--- src/rtl/univ_shift_reg_pkg.sv ---
// Shared encodings for the universal shift register: operation modes and controller states.
package univ_shift_reg_pkg;

    typedef enum logic [2:0] {
        MODE_HOLD = 3'b000,
        MODE_LOAD = 3'b001,
        MODE_SHL  = 3'b010,
        MODE_SHR  = 3'b011,
        MODE_ROL  = 3'b100,
        MODE_ROR  = 3'b101,
        MODE_ASR  = 3'b110,
        MODE_CLR  = 3'b111
    } usr_mode_e;

    typedef enum logic {
        IDLE  = 1'b0,
        BURST = 1'b1
    } usr_state_e;

    // Modes that move a bit out of the register and therefore update sout.
    function automatic logic is_shift_mode(input usr_mode_e m);
        return (m == MODE_SHL) || (m == MODE_SHR) || (m == MODE_ROL) ||
               (m == MODE_ROR) || (m == MODE_ASR);
    endfunction

endpackage

--- src/rtl/univ_shift_reg_shift_core.sv ---
// Single-step shift/rotate next-value logic; hold, load and clear modes pass q through unchanged.
module usr_shift_core
    import univ_shift_reg_pkg::*;
#(
    parameter int WIDTH = 8
) (
    input  logic [WIDTH-1:0] q_i,
    input  usr_mode_e        mode_i,
    input  logic             sin_i,
    output logic [WIDTH-1:0] q_next_o,
    output logic             out_bit_o
);

    always_comb begin
        q_next_o  = q_i;
        out_bit_o = 1'b0;
        case (mode_i)
            MODE_SHL: begin
                q_next_o  = {q_i[WIDTH-2:0], sin_i};
                out_bit_o = q_i[WIDTH-1];
            end
            MODE_SHR: begin
                q_next_o  = {sin_i, q_i[WIDTH-1:1]};
                out_bit_o = q_i[0];
            end
            MODE_ROL: begin
                q_next_o  = {q_i[WIDTH-2:0], q_i[WIDTH-1]};
                out_bit_o = q_i[WIDTH-1];
            end
            MODE_ROR: begin
                q_next_o  = {q_i[0], q_i[WIDTH-1:1]};
                out_bit_o = q_i[0];
            end
            MODE_ASR: begin
                q_next_o  = {q_i[WIDTH-1], q_i[WIDTH-1:1]};
                out_bit_o = q_i[0];
            end
            default: begin
            end
        endcase
    end

endmodule

--- src/rtl/univ_shift_reg.sv ---
// Universal shift register with single-cycle mode operations and a zero-filling multi-cycle burst shift.
//   state | meaning
//   IDLE  | accepts start (burst) or en/mode (single-cycle op)
//   BURST | one logical shift per cycle until the latched count is used up; inputs ignored
module univ_shift_reg
    import univ_shift_reg_pkg::*;
#(
    parameter int               WIDTH     = 8,
    parameter logic [WIDTH-1:0] RESET_VAL = WIDTH'(8'hAA),
    parameter int               AMT_W     = 3
) (
    input  logic             clk,
    input  logic             rst_n,
    input  logic             en,
    input  logic [2:0]       mode,
    input  logic [WIDTH-1:0] d,
    input  logic             sin,
    input  logic             start,
    input  logic             dir,
    input  logic [AMT_W-1:0] amt,
    output logic [WIDTH-1:0] q,
    output logic             sout,
    output logic             zero,
    output logic             busy,
    output logic             done
);

    usr_state_e       state_q, state_d;
    logic [WIDTH-1:0] q_q, q_d;
    logic             sout_q, sout_d;
    logic             done_q, done_d;
    logic             dir_q, dir_d;
    logic [AMT_W-1:0] cnt_q, cnt_d;

    usr_mode_e        core_mode;
    logic             core_sin;
    logic [WIDTH-1:0] core_q;
    logic             core_out;

    // Bursts reuse the same core as a plain logical shift with a zero fill.
    always_comb begin
        if (state_q == BURST) begin
            core_mode = dir_q ? MODE_SHR : MODE_SHL;
            core_sin  = 1'b0;
        end else begin
            core_mode = usr_mode_e'(mode);
            core_sin  = sin;
        end
    end

    usr_shift_core #(
        .WIDTH (WIDTH)
    ) u_core (
        .q_i       (q_q),
        .mode_i    (core_mode),
        .sin_i     (core_sin),
        .q_next_o  (core_q),
        .out_bit_o (core_out)
    );

    always_comb begin
        state_d = state_q;
        q_d     = q_q;
        sout_d  = sout_q;
        done_d  = 1'b0;
        dir_d   = dir_q;
        cnt_d   = cnt_q;
        case (state_q)
            IDLE: begin
                if (start) begin
                    state_d = BURST;
                    cnt_d   = amt;
                    dir_d   = dir;
                end else if (en) begin
                    if (usr_mode_e'(mode) == MODE_LOAD) begin
                        q_d = d;
                    end else if (usr_mode_e'(mode) == MODE_CLR) begin
                        q_d = '0;
                    end else if (is_shift_mode(usr_mode_e'(mode))) begin
                        q_d    = core_q;
                        sout_d = core_out;
                    end
                end
            end
            BURST: begin
                // A zero count still spends one cycle here, just without shifting.
                if (cnt_q != '0) begin
                    q_d    = core_q;
                    sout_d = core_out;
                    cnt_d  = cnt_q - AMT_W'(1);
                end
                if (cnt_q <= AMT_W'(1)) begin
                    state_d = IDLE;
                    done_d  = 1'b1;
                end
            end
            default: begin
                state_d = IDLE;
            end
        endcase
    end

    always_ff @(posedge clk) begin
        if (!rst_n) begin
            state_q <= IDLE;
            q_q     <= RESET_VAL;
            sout_q  <= 1'b0;
            done_q  <= 1'b0;
            dir_q   <= 1'b0;
            cnt_q   <= '0;
        end else begin
            state_q <= state_d;
            q_q     <= q_d;
            sout_q  <= sout_d;
            done_q  <= done_d;
            dir_q   <= dir_d;
            cnt_q   <= cnt_d;
        end
    end

    assign q    = q_q;
    assign sout = sout_q;
    assign zero = (q_q == '0);
    assign busy = (state_q == BURST);
    assign done = done_q;

endmodule

--- config.mk ---
export PLATFORM = ihp-sg13g2
export DESIGN_NAME = univ_shift_reg
export DESIGN_NICKNAME = d
export VERILOG_FILES = /design/src/rtl/univ_shift_reg_pkg.sv /design/src/rtl/univ_shift_reg_shift_core.sv /design/src/rtl/univ_shift_reg.sv
export SDC_FILE = /design/constraint.sdc
export NUM_CORES = 1
export LEC_CHECK = 0
export BUFFER_PORTS_ARGS = -buffer_cell sg13g2_buf_1
export CAP_MARGIN = 30
export CORE_MARGIN = 30
export CORE_UTILIZATION = 45
export DETAILED_ROUTE_END_ITERATION = 16
export GPL_TIMING_DRIVEN = 0
export HOLD_SLACK_MARGIN = 0.08
export PLACE_DENSITY = 0.67
export SLEW_MARGIN = 5
export SYNTH_ARGS = -nofsm -noshare
export SYNTH_HDL_FRONTEND = slang
export SYNTH_HIERARCHICAL = 1
export SYNTH_SLANG_ARGS = --single-unit
--- constraint.sdc ---
create_clock -name clk -period 1.7 [get_ports clk]
set_input_delay 0.085 -clock clk [delete_from_list [all_inputs] [get_ports clk]]
set_output_delay 0.085 -clock clk [all_outputs]
set_load 0.005 [all_outputs]
Yosys cells after proc, flatten, opt, wreduce, memory -nomap -nowiden
Cells that the tools add are included.

Bits in registers: 15. Input port bits: 20. Output and inout bits: 12. Word-level logic and storage cells: 68.

Add/sub/neg operators: 1. Magnitude comparators: 1. Equality and inequality tests: 20. Mux-type cells: 26. Bitwise operators: 1. Reduce and logical (&&, ||, !) cells: 13.

Operators by type and width (count): two-way mux 8 bit (6); case mux 8 bit (5 select lines) (1); equality test 3 bit, second input constant (7); case mux 8 bit (2 select lines) (1); equality test 3 x 2 -> 1 bit, second input constant (4); != test 2 bit, second input constant (6); two-way mux 1 bit (11); two-way mux 3 bit (3); logical NOT 8 bit (1); case mux 1 bit (2 select lines) (3); case mux 3 bit (2 select lines) (1); AND reduction 2 bit (3); AND reduction 6 bit (1); logical OR 1 bit (4); != test 4 bit, second input constant (1); AND reduction 4 bit (1); equality test 3 x 1 -> 1 bit, second input constant (1); <= comparator 3 x 1 -> 1 bit, second input constant (1); nonzero test 3 bit (1); OR reduction 3 bit (1); subtractor 3 x 1 -> 3 bit, second input constant (1); != test 2 x 1 -> 1 bit, second input constant (1); OR reduction 2 bit (1); NOT 1 bit (1).

Longest topological paths before layout
Word-level depth: 11. Gate-level depth with buffers: 12. Gate-level depth less buffers: 9.

Hierarchy
The synthesis kept the hierarchy.

Modules (own cells, without submodules): univ_shift_reg (instances 1, cells an instance 119, area each 1804.8 um^2, seq. area each 734.8 um^2); usr_shift_core (instances 1, cells an instance 49, area each 589.7 um^2, seq. area each 0.0 um^2).

Least setup slack after synthesis
OpenSTA, ideal clock, no wires.

Path kind: flip-flop to flip-flop. Start: register state_q, in the netlist busy. End: register q_q[5], in the netlist q[5]. Setup time: 0.127 ns. Arrival time: 1.349 ns. Data required time: 1.573 ns. Slack: 0.224 ns. Stages on the path, launching flop included: 12. Path buffers: 2. Period minus slack after synthesis: 1.476 ns. Cells stage by stage: dfrbpq_1 > buf_16 > nand2b_2 > buf_8 > o21ai_1 > inv_2 > mux2_1 > a221oi_1 > nand2_1 > o21ai_1 > a22oi_1 > a22oi_1.

Cells in the longest elaborated chain, start to end: 9. Elaborated cells on any way between the ends: 20. Those cells by class: 9 x eq/ne; 9 x mux; 1 x bitwise; 1 x reduce/logical.

RTL lines: start, declared (RTL line univ_shift_reg.sv:28) `usr_state_e state_q, state_d;`; start signal, assigned (RTL line univ_shift_reg.sv:112) `state_q <= state_d;`; two-way mux 3 bit (*) (RTL line univ_shift_reg.sv:42) `if (state_q == BURST) begin`; via core_mode[0] (RTL line univ_shift_reg.sv:35) `usr_mode_e core_mode;`; equality test 3 bit or equality test 3 x 2 -> 1 bit (tied branches) (RTL line univ_shift_reg_shift_core.sv:17) `case (mode_i)`; case mux 8 bit (5 select lines) (*) (RTL line univ_shift_reg_shift_core.sv:17); via core_q[5] (RTL line univ_shift_reg.sv:37) `logic [WIDTH-1:0] core_q;`; two-way mux 8 bit (RTL line univ_shift_reg.sv:79) `end else if (is_shift_mode(usr_mode_e'(mode))) begin`; two-way mux 8 bit (RTL line univ_shift_reg.sv:77) `end else if (usr_mode_e'(mode) == MODE_CLR) begin`; two-way mux 8 bit (RTL line univ_shift_reg.sv:75) `if (usr_mode_e'(mode) == MODE_LOAD) begin`; two-way mux 8 bit (RTL line univ_shift_reg.sv:74) `end else if (en) begin`; two-way mux 8 bit (RTL line univ_shift_reg.sv:70) `if (start) begin`; case mux 8 bit (2 select lines) (*) (RTL line univ_shift_reg.sv:68) `case (state_q)`; end signal, assigned (RTL line univ_shift_reg.sv:113) `q_q <= q_d;`; end, declared (RTL line univ_shift_reg.sv:29) `logic [WIDTH-1:0] q_q, q_d;`.

The timed path passes the listed nets; every way through them passes the cells marked *. The select of a mux whose other input is x is not followed. A chain may end at the register's enable or synchronous reset.

Worst setup path after layout
Start: register state_q, in the netlist busy. End: register q_q[0], in the netlist q[0].

Same word-level chain as after synthesis.

==> run summary <==
### Route
* **drt first pass iters** 4
* **Antenna Nets Post-Route** 0
* **routed length per placed instance** 25.73 um
* **Vias/cell** 5.996
* **DRC violation total after the first TritonRoute iteration** 134
* **total DRC errors in the routed layout** 0
* **total routed wirelength** 6.459 mm
* **total number of vias** 1,505

### Floorplanning
* **initial core utilization** 46.01%
* **std cell rows** 19
* **number of top-level pins** 32
* **Core Area** 0.005206 mm2
* **vertical die dimension** 133.0 um
* **Tapcells** 0
* **total die area** 0.01768 mm2
* **width of the die** 133.0 um

### Logic synthesis
* **Synth top area share** 30.69%
* **post-synthesis cell count** 168
* **cell area after technology mapping** 0.002395 mm2
* **library cell occupying the most area in the post-synthesis netlist** sg13g2_dfrbpq_1
* **Ys Warns** 4
* **Yosys cell types** 32
* **sequential area share after synthesis** 30.69%
* **cell types with the largest area share after synthesis** sg13g2_dfrbpq_1 (31%), sg13g2_o21ai_1 (8.3%), sg13g2_mux2_1 (6.1%)
* **average cell area after synthesis** 14.26 um2
* **post-synthesis register bit count** 15
* **ranking of synthesized cells by instance count** sg13g2_o21ai_1 (22), sg13g2_dfrbpq_1 (15), sg13g2_a22oi_1 (13)
* **most frequently used flop master after synthesis** sg13g2_dfrbpq_1
* **cell with the most instances after synthesis** sg13g2_o21ai_1

### Layout
* **Fillers** 306
* **Final #Nets** 272
* **fraction of final layout cells with drive strength greater than 1** 9.960%
* **Post-Layout Inst Area** 0.003063 mm2
* **synthesis-to-finish area growth** 27.88%
* **area of the multi-input gates** 0.001393 mm2
* **diode count** 0
* **post-layout utilization of the core** 58.84%
* **area used by sequential logic in the layout** 736.6 um2

### Power and ir drop
* **net switching fraction of the power** 27.18%
* **Seq pwr share** 50.3%
* **Cell Int Power** 794.0 uW
* **part of the power in the clock network** 18.1%
* **Net Sw Power** 296.5 uW
* **Leak** 148.1 nW
* **combinational fraction of design power** 31.6%
* **Max VDD drop** 2.454 mV
* **power density over the cells** 356.1 mW/mm2

### GRT
* **number of antenna violations at the first check in global routing** 0
* **global-route wire length before repair** 9.504 mm
* **vias in the first global route** 1,457
* **total track usage** 4.820%
* **largest net degree at the start of global routing** 9
* **remaining global-route overflow** 0

### STA
* **minimum clock period after layout** 1.644 ns
* **measured slew at the worst slew-check pin** 0.3209 ns
* **Relative slew margins** 87.20%
* **number of max-fanout violations in the final report** 0
* **final worst path period share** 96.69%
* **max-slew violation count** 0
* **final setup violation count** 0
* **unrepaired setup endpoints after global routing** true
* **Final Hold Slack** 0.1095 ns
* **Setup Skew** 0.006556 ns
* **fin worst setup slack** 0.05630 ns
* **final count of hold timing violations** 0
* **upper clock frequency limit** 608.4 MHz

### Clock network
* **Worst-path clk slew** 0.04 ns
* **deepest clock path buffer count** 2
* **CTS H-Tree Depth** 2
* **Root Driver** sg13g2_buf_4
* **TritonCTS clock tree** done
* **worst-skew pair later-pin latency** 0.19 ns
* **hold-fix buffers at CTS** 0
* **number of buffers inserted during clock tree synthesis** 5
* **# clock sinks** 15

### Worst setup path
* **slowest stage cell, crit path** sg13g2_dfrbpq_2
* **stage delay of the slowest cell on the critical path** 0.23 ns
* **Bufs and invs on worst path** 6
* **maximum fanout count along the critical path** 8
* **Crit. End Element** flop
* **Worst Path Arrival** 1.70 ns
* **largest delay contributor family on the critical path** buffers and inverters
* **Setup CP Type** reg -> reg
* **required time worst endpoint** 1.76 ns
* **Critical Path Most Common Cell** sg13g2_o21ai_1
* **type of origin of the critical path** flop
* **cell chain of the critical path** buf_16 > nand2b_2 > buf_8 > o21ai_1 > buf_2 > buf_2 > nand3b_1 > buf_4 > buf_1 > o21ai_1 > a21o_1 > nand2_1 > o21ai_1 > a22oi_1 > a21oi_1

### Flow run
* **Max-Cap Viols** 0

### Placed design
* **post-placement setup slack** -0.6028 ns
* **Final Wtd Congestion** 0.4976
* **PortBufs** 31
* **HPWL Detailed** 4.825 mm
* **area of placed instances** 0.002780 mm2

### Run status
* **run status** completed

### Min path
* **min-delay worst type** in -> reg

flip-flops by register name, indices dropped and copies added, names as in the netlist:
name   cells
q          8
sout       1
dir_q      1
busy       1
done       1
cnt_q      3
routing by layer:
layer / wire [um] / vias up / global-route usage, %
Metal5: 3 / - / 0
Metal4: 538 / 2 / 0.1042
Metal3: 2566 / 77 / 6.915
Metal2: 3350 / 664 / 13.00
Metal1: - / 762 / -
worst reg2reg max path, stage by stage, from the launching register on:
cell and delay [ns]:
sg13g2_dfrbpq_2 0.23, sg13g2_buf_16 0.10, sg13g2_nand2b_2 0.10, sg13g2_buf_8 0.08
sg13g2_o21ai_1 0.04, sg13g2_buf_2 0.10, sg13g2_buf_2 0.08, sg13g2_nand3b_1 0.13
sg13g2_buf_4 0.12, sg13g2_buf_1 0.07, sg13g2_o21ai_1 0.04, sg13g2_a21o_1 0.14
sg13g2_nand2_1 0.06, sg13g2_o21ai_1 0.05, sg13g2_a22oi_1 0.07, sg13g2_a21oi_1 0.09
metrics by stage:
stage	instances	power [mW]	TNS (ns)
floorplan	182	0.7574	0
global placement	213	0.8345	0
detailed placement	221	0.8526	-4.610
CTS	238	1.075	0
global route	251	1.148	-0.4783
finish	251	1.091	0
cell type report:
class                      instances  area share [%]
multi-input combinational        131           45.50
sequential                        15           24.05
timing repair buffer              66           18.13
tie                               15           3.554
buffer                             6           3.436
inverter                          12           2.784
clock buffer                       5           2.370
clock inverter                     1          0.1777
placed cells by master (no fill, tap or decap), drive strengths merged:
master	instances
a21oi	7
nor2	8
nor2b	12
or2	2
nand2	12
dfrbpq	15
a21o	2
mux2	8
nand3b	4
and2	7
nand3	3
buf	77
nor4	3
and3	2
a22oi	13
nand2b	13
xnor2	1
inv	13
a221oi	8
o21ai	22
tiehi	15
xor2	1
nor3	2
mux4	1
final timing paths:
check / from / endpoint / slack, ns / cells after the start
max: busy / q[0] / 0.06 / 15
min: amt[2] / cnt_q[2] / 0.11 / 3
max reg2reg: busy / q[0] / 0.06 / 15
min reg2reg: cnt_q[2] / cnt_q[2] / 0.38 / 2
cell families (layout without fill, tap and decap cells):
| logic type | Yosys count | count (layout) | synth area share, % |
|---|---|---|---|
| AND/OR/NAND/NOR | 68 | 68 | 26.37 |
| AO/OA/AOI/OAI | 52 | 52 | 22.79 |
| buffers and inverters | 21 | 90 | 10.99 |
| flip-flops | 15 | 15 | 30.69 |
| multiplexers | 9 | 9 | 7.653 |
| XOR/XNOR | 2 | 2 | 1.212 |
| other | 1 | 15 | 0.3031 |
power by group through the flow:
stage / sequential, mW / clock, mW / combinational [mW]
floorplan: 0.542 / 0 / 0.216
global placement: 0.550 / 0 / 0.284
detailed placement: 0.552 / 0 / 0.301
CTS: 0.548 / 0.202 / 0.325
global route: 0.554 / 0.220 / 0.374
finish: 0.549 / 0.197 / 0.344
repair_timing:
action                                  CTS  global route
cloned                                    0             0
setup buffers                            13            14
endpoints found under the setup margin    9             7
gates resized for setup                   9             4
pin swaps                                 7             4
Note: power is estimated with default switching activity, not from simulation.
